==> src/rtl/fwd_hazard_ctrl.sv <==
// EX-stage forwarding select and load-use stall control.
// Shadows rd/regwrite/memread of the instructions in EX, MEM and WB beside the ID/EX register.
module fwd_hazard_ctrl #(
    parameter int RA_W  = 5,
    parameter int CNT_W = 32
) (
    input  logic             clk,
    input  logic             reset,
    input  logic [31:0]      id_instr,
    input  logic             id_valid,
    input  logic             id_reg_write,
    input  logic             id_mem_read,
    input  logic             branch_flush,
    output logic             stall,
    output logic [1:0]       Forward_A,
    output logic [1:0]       Forward_B,
    output logic [CNT_W-1:0] stall_count
);

    localparam logic [6:0] OP_LUI    = 7'b0110111;
    localparam logic [6:0] OP_AUIPC  = 7'b0010111;
    localparam logic [6:0] OP_JAL    = 7'b1101111;
    localparam logic [6:0] OP_RTYPE  = 7'b0110011;
    localparam logic [6:0] OP_STORE  = 7'b0100011;
    localparam logic [6:0] OP_BRANCH = 7'b1100011;

    logic [6:0]      opcode;
    logic [RA_W-1:0] rs1, rs2, rd;
    logic            rs1_used, rs2_used;

    logic            ex_valid_q, ex_valid_d;
    logic [RA_W-1:0] ex_rd_q, ex_rd_d;
    logic            ex_rw_q, ex_rw_d;
    logic            ex_mr_q, ex_mr_d;
    logic            mem_valid_q, mem_rw_q;
    logic [RA_W-1:0] mem_rd_q;
    logic            wb_valid_q, wb_rw_q;
    logic [RA_W-1:0] wb_rd_q;
    logic [1:0]      fwd_a_q, fwd_a_d, fwd_b_q, fwd_b_d;
    logic [CNT_W-1:0] cnt_q, cnt_d;

    logic ex_hit1, ex_hit2, mem_hit1, mem_hit2, load_ex;

    assign opcode   = id_instr[6:0];
    assign rs1      = id_instr[15 +: RA_W];
    assign rs2      = id_instr[20 +: RA_W];
    assign rd       = id_instr[7 +: RA_W];
    assign rs1_used = !(opcode == OP_LUI || opcode == OP_AUIPC || opcode == OP_JAL);
    assign rs2_used = (opcode == OP_RTYPE) || (opcode == OP_STORE) || (opcode == OP_BRANCH);

    function automatic logic match(input logic used, input logic [RA_W-1:0] src,
                                   input logic v, input logic rw, input logic [RA_W-1:0] prd);
        return used && v && rw && (prd != '0) && (prd == src);
    endfunction

    assign ex_hit1  = match(rs1_used, rs1, ex_valid_q, ex_rw_q, ex_rd_q);
    assign ex_hit2  = match(rs2_used, rs2, ex_valid_q, ex_rw_q, ex_rd_q);
    assign mem_hit1 = match(rs1_used, rs1, mem_valid_q, mem_rw_q, mem_rd_q);
    assign mem_hit2 = match(rs2_used, rs2, mem_valid_q, mem_rw_q, mem_rd_q);

    // A flush squashes the ID instruction, so it never stalls and never counts.
    assign stall   = id_valid && !branch_flush && ex_valid_q && ex_mr_q && (ex_hit1 || ex_hit2);
    assign load_ex = id_valid && !branch_flush && !stall;

    always_comb begin
        ex_valid_d = 1'b0;
        ex_rd_d    = '0;
        ex_rw_d    = 1'b0;
        ex_mr_d    = 1'b0;
        fwd_a_d    = 2'b00;
        fwd_b_d    = 2'b00;
        cnt_d      = cnt_q;
        if (load_ex) begin
            ex_valid_d = 1'b1;
            ex_rd_d    = rd;
            ex_rw_d    = id_reg_write;
            ex_mr_d    = id_mem_read;
            // The EX producer is younger than the MEM one, so it takes priority.
            fwd_a_d    = ex_hit1 ? 2'b10 : (mem_hit1 ? 2'b01 : 2'b00);
            fwd_b_d    = ex_hit2 ? 2'b10 : (mem_hit2 ? 2'b01 : 2'b00);
        end
        if (stall && !(&cnt_q)) begin
            cnt_d = cnt_q + CNT_W'(1);
        end
    end

    always_ff @(posedge clk or posedge reset) begin
        if (reset) begin
            ex_valid_q  <= 1'b0;
            ex_rd_q     <= '0;
            ex_rw_q     <= 1'b0;
            ex_mr_q     <= 1'b0;
            mem_valid_q <= 1'b0;
            mem_rd_q    <= '0;
            mem_rw_q    <= 1'b0;
            wb_valid_q  <= 1'b0;
            wb_rd_q     <= '0;
            wb_rw_q     <= 1'b0;
            fwd_a_q     <= 2'b00;
            fwd_b_q     <= 2'b00;
            cnt_q       <= '0;
        end else begin
            ex_valid_q  <= ex_valid_d;
            ex_rd_q     <= ex_rd_d;
            ex_rw_q     <= ex_rw_d;
            ex_mr_q     <= ex_mr_d;
            mem_valid_q <= ex_valid_q;
            mem_rd_q    <= ex_rd_q;
            mem_rw_q    <= ex_rw_q;
            wb_valid_q  <= mem_valid_q;
            wb_rd_q     <= mem_rd_q;
            wb_rw_q     <= mem_rw_q;
            fwd_a_q     <= fwd_a_d;
            fwd_b_q     <= fwd_b_d;
            cnt_q       <= cnt_d;
        end
    end

    // WB is shadowed for completeness; the write-first register file covers distance 3.
    logic unused_bits;
    assign unused_bits = ^{wb_valid_q, wb_rd_q, wb_rw_q, id_instr[31:25], id_instr[14:12]};

    assign Forward_A   = fwd_a_q;
    assign Forward_B   = fwd_b_q;
    assign stall_count = cnt_q;

endmodule

==> config.mk <==
export PLATFORM = asap7
export DESIGN_NAME = fwd_hazard_ctrl
export DESIGN_NICKNAME = d
export VERILOG_FILES = /design/src/rtl/fwd_hazard_ctrl.sv
export SDC_FILE = /design/constraint.sdc
export NUM_CORES = 1
export LEC_CHECK = 0
export BUFFER_PORTS_ARGS = -buffer_cell BUFx2_ASAP7_75t_R
export CAP_MARGIN = 0
export CORE_ASPECT_RATIO = 1.75
export CORE_UTILIZATION = 25
export CORNER = TC
export DETAILED_ROUTE_END_ITERATION = 8
export SYNTH_ARGS = -nofsm -noshare
export SYNTH_HDL_FRONTEND = slang
export SYNTH_SLANG_ARGS = --single-unit
export TNS_END_PERCENT = 100
==> constraint.sdc <==
# times in ps, capacitances in fF
create_clock -name clk -period 430 [get_ports clk]
set_input_delay 0 -clock clk [delete_from_list [all_inputs] [get_ports clk]]
set_output_delay 0 -clock clk [all_outputs]
set_load 1 [all_outputs]
==> results of run 1 <==
-- flip-flops by register name, indices dropped and copies added (netlist names) --
signal	cells
stall_count	32
ex_rd_q	5
mem_rd_q	5
Forward_A	2
Forward_B	2
ex_mr_q	1
ex_rw_q	1
ex_valid_q	1
mem_rw_q	1
mem_valid_q	1
-- cells by family after synthesis --
group,synth area share
compound gates,0.0186
simple gates,0.236
xor+xnor,0.194
other cells,0.00107
flops,0.475
buf+inv,0.0752
-- power by group --
part / total [mW] / switching, mW / internal, mW / leakage (nW)
registers: 0.0881 / 0.00211 / 0.0860 / 7.68
clock network: 0.0814 / 0.0471 / 0.0344 / 1.07
logic: 0.0298 / 0.0139 / 0.0159 / 31.2
total: 0.199 / 0.0631 / 0.136 / 40.0
-- synthesized netlist by cell type --
| cell | instances |
|---|---|
| XOR2x2 | 7 |
| OR5x1 | 11 |
| OR3x2 | 1 |
| OAI21x1 | 3 |
| OR2x2 | 5 |
| DFFASRHQNx1 | 51 |
| AO21x1 | 1 |
| AND2x2 | 4 |
| TIEHIx1 | 1 |
| NAND2x1 | 1 |
| NOR2x1 | 7 |
| XNOR2x2 | 40 |
| AND5x1 | 4 |
| XNOR2x1 | 2 |
| OR3x1 | 33 |
| NAND3x1 | 1 |
| OA31x2 | 1 |
| BUFx6f | 1 |
| BUFx3 | 2 |
| OA21x2 | 1 |
| NOR3x1 | 2 |
| OR4x1 | 17 |
| AND4x1 | 2 |
| AND3x1 | 11 |
| BUFx2 | 7 |
| INVx1 | 51 |
-- area by class of cell --
cell class | count | area, µm² | share of cell area
sequential | 51 | 19.3 | 0.355
multi-input combinational | 154 | 18.3 | 0.335
clock inverter | 1 | 0.0875 | 0.00161
clock buffer | 7 | 0.787 | 0.0145
tap | 124 | 3.62 | 0.0664
timing repair buffer | 105 | 7.87 | 0.145
inverter | 51 | 2.25 | 0.0413
tie | 51 | 2.23 | 0.0410
-- worst reg2reg max path, stage by stage (launching register included) --
cell,delay (ps)
DFFASRHQNx1,75
OR4x1,50
OR3x2,48
OR5x1,74
OR3x1,67
OR4x1,50
XNOR2x2,30
-- per-stage QoR --
stage	cells	util	power, mW
detailed placement	502	0.317	0.116
floorplan	317	-	0.109
global placement	502	0.317	0.116
CTS	544	0.338	0.201
finish	544	0.338	0.199
global route	544	0.338	0.206
-- repair_timing --
item / 4_1_cts / 5_1_grt
hold buffers: 34 / 0
endpoints found under the setup margin: 0 / 0
setup buffers: 0 / 0
hold endpoints to repair: 59 / 0
-- worst paths after layout --
path / from / endpoint / slack (ps) / cells after the start
setup / recovery: stall_count[7]$_DFFE_PP0P_ / stall_count[28]$_DFFE_PP0P_ / 19 / 6
hold / removal: id_mem_read / ex_mr_q$_DFF_PP0_ / 4 / 5
setup reg to reg: stall_count[7]$_DFFE_PP0P_ / stall_count[28]$_DFFE_PP0P_ / 19 / 6
hold reg to reg: ex_rw_q$_DFF_PP0_ / mem_rw_q$_DFF_PP0_ / 47 / 1
max in group asynchronous: reset / ex_rw_q$_DFF_PP0_ / 378 / 3
min in group asynchronous: reset / stall_count[7]$_DFFE_PP0P_ / 5 / 3
-- routing by layer --
metal | wire, µm | GRT usage | vias to the layer above
M1 | - | - | 1126
M2 | 281 | 0.0883 | 1624
M3 | 484 | 0.113 | 126
M4 | 53 | 0.0135 | 38
M5 | 40 | 0.0211 | 0
M6 | 0 | 0 | 0
M7 | 0 | 0 | -
==> results.toml, run 1 <==
[sta]
hold_slack_ps = 3.91
setup_viol = 0
fin_skew_ps = 6.27
final-hold-violation-count = 0
max_slew_margin = 0.299
worst_slack_ps = 19.2
fin_setup_tns_ps = 0
drv_slew = 0
fmax_mhz = 2430
layout_min_cycle_time_ps = 411
worst_pin_slew_ps = 224
finalCritPeriodShare = 0.955
rsz0062_at_grt = "no"

[final_layout]
final_common_cell = "BUFx2"
synthToLayoutAreaGrowth_pct = 33.8
drive_above_1_share = 0.412
final_cell_mix = "99 x BUFx2, 51 x DFFASRHQNx1, 51 x TIEHIx1"
antennaDiodeCount = 0
final_nets = 457
fillers = 794
stdcell_area_um2 = 54.4

[synth]
synth_top_cell_by_area = "DFFASRHQNx1"
synthTopCellsByArea = "DFFASRHQNx1 48%, XNOR2x2 16%, OR3x1 7.1%"
syn_inst = 267
yosysWarningCount = 1
synth_area_um2 = 40.7
seq_area_frac_synth = 0.475
synth_cell_types = 26
synth_seq_cells = 51
yosysTopAreaCellShare = 0.475
syn_avg_cell_area_um2 = 0.152

[grt]
grt_pass1_vias = 2947
grt_max_degree = 52
grt_overflow_total = 0
grt_usage = 0.0490
grt_pass1_wl_mm = 1.39

[drt]
drtIter0Drc = 35
via_per_inst = 5.36
vias = 2914
drt_wl_total_um = 860
dr.pass1.iters = 3
antenna_left = 0
drc = 0
wl_per_cell_um = 1.58

[floorplanning]
die_h_um = 18.9
std_cell_rows = 62
ios = 75
fp.dieW_um = 11.6
core-area_um2 = 161
start_util = 0.253
dieArea_um2 = 220

[run]
cap_violations = 0

[worst_setup_path]
crit_path_cell_trace = "OR4x1 > OR3x2 > OR5x1 > OR3x1 > OR4x1 > XNOR2x2"
cpPeakStageDelay_ps = 75
crit_arrival_ps = 454
cpMaxStageDelayCell = "DFFASRHQNx1"
worst_ep_required_time_ps = 473
path_buf_inv = 0
crit_top_cell = "OR4x1"
crit_type = "flop to flop"
endpoint_kind = "flop"
crit_fanout = 11
worst_setup_path_start_kind = "flop"
cp_top_family = "simple AND/OR/NAND/NOR gates"

[placed_design]
gp_congestion = 0.535
detailedPlacementHpwl_um = 649
portBuffers = 64
postPlaceCellArea_um2 = 51.1
dp_worst_setup_slack_ps = 27.1

[clocking]
cts_resized = 0
root_buffer = "BUFx4"
ctsLongestPathBuffers = 2
h-tree-depth = 2
cts_buffers = 5
cts_tree = "done"
clk_pin_slew_ps = 28
clock-sinks = 51
clock_latency_ps = 61

[pwr]
peakVddDrop_v = 0.00163
power.leakage_nw = 40.0
power.density_nw_per_um2 = 3660

[run_status]
run_status = "finished, final reports clean"

[hold_path]
min_path_type = "input pin to flop"
No activity file was read; power rests on OpenSTA's default activity.
==> inputs of run 2 (changes only) <==
--- a/config.mk
+++ b/config.mk
@@ -7,10 +7,14 @@
 export LEC_CHECK = 0
 export BUFFER_PORTS_ARGS = -buffer_cell BUFx2_ASAP7_75t_R
 export CAP_MARGIN = 0
+export CELL_PAD_IN_SITES_DETAIL_PLACEMENT = 1
+export CELL_PAD_IN_SITES_GLOBAL_PLACEMENT = 1
 export CORE_ASPECT_RATIO = 1.75
 export CORE_UTILIZATION = 25
 export CORNER = TC
 export DETAILED_ROUTE_END_ITERATION = 8
+export PLACE_DENSITY_LB_ADDON = 0.1
+export SETUP_SLACK_MARGIN = 15.0
 export SYNTH_ARGS = -nofsm -noshare
 export SYNTH_HDL_FRONTEND = slang
 export SYNTH_SLANG_ARGS = --single-unit
==> run 2 against run 1 <==
- combinational power about the same
- via count is 0.69% lower
- clock skew decreased by 1.9 ps
- critical path depth stayed put
- clock power up 5.9%
- die area unchanged
- fmax is 6.9% higher
- design area rose by 0.51%
- critical path type unchanged
- critical endpoint unchanged
- largest power group unchanged
==> results.toml, run 2 (same netlist as run 1, synthesis figures left out) <==
[sta]
drv_slew = 0
worst_pin_slew_ps = 237
fmax_mhz = 2600
max_slew_margin = 0.259
fin_skew_ps = 4.34
setup_viol = 0
rsz0062_at_grt = "no"
final-hold-violation-count = 0
fin_setup_tns_ps = 0
hold_slack_ps = 2.89
finalCritPeriodShare = 0.894
layout_min_cycle_time_ps = 384

[clocking]
clock_latency_ps = 59
cts_tree = "done"
clk_pin_slew_ps = 29
cts_buffers = 5
h-tree-depth = 2
root_buffer = "BUFx4"
clock-sinks = 51
ctsLongestPathBuffers = 2

[drt]
drc = 0
wl_m3_um = 525
drtIter0Drc = 96
dr.pass1.iters = 3
via_per_inst = 5.30
drt_wl_total_um = 948
wl_per_cell_um = 1.74
antenna_left = 0
dr_wl_m4_um = 57
vias = 2894
wl_m2_um = 334

[run]
cap_violations = 0

[grt]
grt_most_used_layer = "M3"
m3_usage = 0.125
grt_max_degree = 52
grt_usage = 0.0538
grt.m2_usage = 0.102
globalRoutem4Util = 0.0141
grt_overflow_total = 0
grt_pass1_wl_mm = 1.50
grt_pass1_vias = 2986

[final_layout]
final_nets = 459
largest_register_ff_count = 32
drive_above_1_share = 0.415
final_common_cell = "BUFx2"
antennaDiodeCount = 0
final_cell_mix = "97 x BUFx2, 51 x DFFASRHQNx1, 51 x TIEHIx1"
synthToLayoutAreaGrowth_pct = 34.4

[worst_setup_path]
worst_ep_required_time_ps = 474
crit_fanout = 11
cpMaxStageDelayCell = "DFFASRHQNx1"
cpPeakStageDelay_ps = 79
path_buf_inv = 0
crit_top_cell = "OR5x1"
cp_top_family = "simple AND/OR/NAND/NOR gates"
endpoint_kind = "flop"
crit_type = "flop to flop"
crit_arrival_ps = 428
worst_setup_path_start_kind = "flop"
crit_path_cell_trace = "OR5x1 > OR3x2 > OR5x1 > OR3x1 > OR4x1 > XNOR2x2"

[floorplanning]
dieArea_um2 = 220
fp.dieW_um = 11.6
std_cell_rows = 62
ios = 75
start_util = 0.253
die_h_um = 18.9
core-area_um2 = 161

[pwr]
power.leakage_nw = 40.7
peakVddDrop_v = 0.00186
p_total_mw = 0.204
power.density_nw_per_um2 = 3730

[run_status]
run_status = "finished, final reports clean"

[placed_design]
detailedPlacementHpwl_um = 706
portBuffers = 64
gp_congestion = 0.487

[hold_path]
min_path_type = "input pin to flop"
==> run 2: final timing paths <==
check,from,end,slack (ps),cells after the start
worst min-delay path,id_mem_read,ex_mr_q$_DFF_PP0_,3,5
worst min register to register,ex_rw_q$_DFF_PP0_,mem_rw_q$_DFF_PP0_,53,1
min in group asynchronous,reset,stall_count[29]$_DFFE_PP0P_,8,3
worst max register to register,stall_count[0]$_DFFE_PP0P_,stall_count[28]$_DFFE_PP0P_,46,6
worst max-delay path,stall_count[0]$_DFFE_PP0P_,stall_count[28]$_DFFE_PP0P_,46,6
max in group asynchronous,reset,stall_count[5]$_DFFE_PP0P_,372,3
==> run 2: repair_timing <==
action / 4_1_cts / 5_1_grt
hold buffers: 33 / 0
setup buffers: 0 / 4
resized for setup: 0 / 0
setup endpoints to repair: 0 / 1
endpoints found under the hold margin: 37 / 0
==> run 2: routing by layer <==
layer	vias to the layer above	part of all wire
M3	100	0.55
M4	32	0.060
M6	0	0
M7	-	0
M2	1633	0.35
M1	1129	-
M5	0	0.034
==> run 2: layout make-up <==
cell class / count / area, µm²
Clock buffer: 7 / 0.889
Multi-Input combinational cell: 154 / 18.3
Fill cell: 976 / 106
Timing Repair Buffer: 107 / 8.06
Clock inverter: 1 / 0.0729
Tap cell: 124 / 3.62
Inverter: 51 / 2.25
Sequential cell: 51 / 19.3
Tie cell: 51 / 2.23
==> run 2: worst min-delay path, stage by stage <==
cell	delay, ps
BUFx2	15
BUFx2	17
BUFx2	17
AND3x1	14
BUFx2	17
==> run 2: through the flow <==
step,utilization,std cells,cell area [µm²],worst slack [ps]
CTS,0.337,542,54.3,23.0
finish,0.340,546,54.7,45.6
global route,0.340,546,54.7,33.2
detailed placement,0.317,501,50.9,50.1
global placement,0.317,501,50.9,50.4
floorplan,-,317,42.9,43.9
==> run 2: power by group <==
| part | switching (mW) | internal (mW) |
|---|---|---|
| logic | 0.0139 | 0.0158 |
| registers | 0.00224 | 0.0860 |
| clock network | 0.0465 | 0.0397 |
| total | 0.0627 | 0.141 |
==> inputs of run 3 (changes only) <==
--- a/config.mk
+++ b/config.mk
@@ -9,7 +9,7 @@
 export CAP_MARGIN = 0
 export CELL_PAD_IN_SITES_DETAIL_PLACEMENT = 1
 export CELL_PAD_IN_SITES_GLOBAL_PLACEMENT = 1
-export CORE_ASPECT_RATIO = 1.75
+export CORE_ASPECT_RATIO = 1.25
 export CORE_UTILIZATION = 25
 export CORNER = TC
 export DETAILED_ROUTE_END_ITERATION = 8
==> run 3 against run 2 <==
- cell count is 3.8% lower
- clock skew hardly changed
- critical path type unchanged
- design area is 1.6% lower
- core utilization is 0.20 points lower
- sequential share of layout area is 0.58 points higher
- total power is 4.9% lower
- critical endpoint unchanged
- die area is 0.77% lower
- hold slack worse by 0.24 ps
- worst setup slack worse by 21 ps
- via count is 1.2% higher
- clock power is 12% lower
- largest power group unchanged
==> results.toml, run 3 (same netlist as run 1, synthesis figures left out) <==
[floorplanning]
dieArea_um2 = 218
std_cell_rows = 52
start_util = 0.256
fp.dieW_um = 13.4
ios = 75
core-area_um2 = 159
die_h_um = 16.3

[final_layout]
final_nets = 458
final_cell_mix = "99 x BUFx2, 51 x DFFASRHQNx1, 51 x TIEHIx1"
synthToLayoutAreaGrowth_pct = 32.2
drive_above_1_share = 0.416
stdcell_area_um2 = 53.8
final_common_cell = "BUFx2"
antennaDiodeCount = 0
largest_register_ff_count = 32
fillers = 952

[drt]
wl_per_cell_um = 1.78
via_per_inst = 5.58
vias = 2930
dr.pass1.iters = 3
drt_wl_total_um = 933
antenna_left = 0
drc = 0
drtIter0Drc = 33

[worst_setup_path]
crit_type = "flop to flop"
r2r_setup_slack_ps = 25
crit_fanout = 11
endpoint_kind = "flop"
worst_setup_path_start_kind = "flop"
crit_arrival_ps = 449
worst_ep_required_time_ps = 474
cpPeakStageDelay_ps = 78
cp_top_family = "simple AND/OR/NAND/NOR gates"
path_buf_inv = 0
crit_path_cell_trace = "OR4x1 > OR3x2 > OR5x1 > OR3x2 > OR4x1 > XNOR2x2"
cpMaxStageDelayCell = "DFFASRHQNx1"

[clocking]
ctsLongestPathBuffers = 2
root_buffer = "BUFx4"
clock-sinks = 51
cts_tree = "done"
cts_buffers = 5
h-tree-depth = 2
clk_pin_slew_ps = 32
cts_setup_buffers = 0
clock_latency_ps = 60

[sta]
drv_slew = 0
finalCritPeriodShare = 0.942
fin_setup_tns_ps = 0
fmax_mhz = 2470
fin_skew_ps = 4.34
worst_pin_slew_ps = 232
final-hold-violation-count = 0
max_slew_margin = 0.276
setup_viol = 0
rsz0062_at_grt = "yes"
layout_min_cycle_time_ps = 405

[hold_path]
min_path_type = "input pin to flop"

[grt]
grt_max_degree = 52
grt_usage = 0.0520
grt_overflow_total = 0
grt_pass1_wl_mm = 1.44
grt_pass1_vias = 2916

[pwr]
peakVddDrop_v = 0.00143
p_total_mw = 0.194
power.density_nw_per_um2 = 3610
power.leakage_nw = 39.8

[placed_design]
portBuffers = 64
gp_congestion = 0.510
postPlaceCellArea_um2 = 50.3
detailedPlacementHpwl_um = 655

[run]
cap_violations = 0

[run_status]
run_status = "finished, final reports clean"
run 3: cell type report:
cell class / count / area (µm²) / area share
Sequential cell: 51 / 19.3 / 0.359
Inverter: 51 / 2.25 / 0.0417
Multi-Input combinational cell: 155 / 18.4 / 0.341
Tap cell: 104 / 3.03 / 0.0564
Clock buffer: 5 / 0.510 / 0.00948
Tie cell: 51 / 2.23 / 0.0415
Clock inverter: 3 / 0.292 / 0.00542
Timing Repair Buffer: 105 / 7.80 / 0.145
run 3: worst reg2reg max path, delay by kind of cell, from the launching register on:
family / cells / stage delay, ps
xor gates and xnor gates: 1 / 30
DFF: 1 / 78
and+or+nand+nor: 5 / 281
run 3: timing repair:
| item | 4_1_cts | 5_1_grt |
|---|---|---|
| hold buffers | 34 | 1 |
| endpoints found under the setup margin | 0 | 10 |
| hold endpoints to repair | 44 | 1 |
| gates resized for setup | 0 | 1 |
run 3: worst paths after layout:
| check | start | end | depth (start not counted) |
|---|---|---|---|
| min in group asynchronous | reset | stall_count[29]$_DFFE_PP0P_ | 3 |
| hold reg to reg | ex_rw_q$_DFF_PP0_ | mem_rw_q$_DFF_PP0_ | 1 |
| hold / removal | id_mem_read | ex_mr_q$_DFF_PP0_ | 5 |
| max in group asynchronous | reset | stall_count[10]$_DFFE_PP0P_ | 3 |
| setup / recovery | stall_count[5]$_DFFE_PP0P_ | stall_count[28]$_DFFE_PP0P_ | 6 |
| setup reg to reg | stall_count[5]$_DFFE_PP0P_ | stall_count[28]$_DFFE_PP0P_ | 6 |
run 3: power by group:
part           switching [mW]  internal, mW  total [mW]
clock                  0.0509        0.0253      0.0762
combinational          0.0139        0.0160      0.0300
sequential            0.00220        0.0860      0.0882
total                  0.0670         0.127       0.194
run 3: routing by layer:
| metal | GRT usage | vias to the layer above | wire length, µm |
|---|---|---|---|
| M4 | 0.0152 | 37 | 43 |
| M5 | 0.0165 | 0 | 35 |
| M2 | 0.108 | 1674 | 370 |
| M6 | 0 | 0 | 0 |
| M1 | - | 1129 | - |
| M7 | 0 | - | 0 |
| M3 | 0.112 | 90 | 483 |
run 3: stage by stage:
| step | setup slack [ps] | hold WS (ps) | cells | utilization |
|---|---|---|---|---|
| final | 25.0 | 2.64 | 525 | 0.338 |
| after global routing | 14.0 | 0.727 | 525 | 0.338 |
| after CTS | 17.3 | 0.0891 | 523 | 0.337 |
| after detailed placement | 24.7 | 18.9 | 481 | 0.316 |
| after global placement | 26.8 | 18.7 | 481 | 0.316 |
| after floorplan | 43.9 | 1.63 | 317 | - |
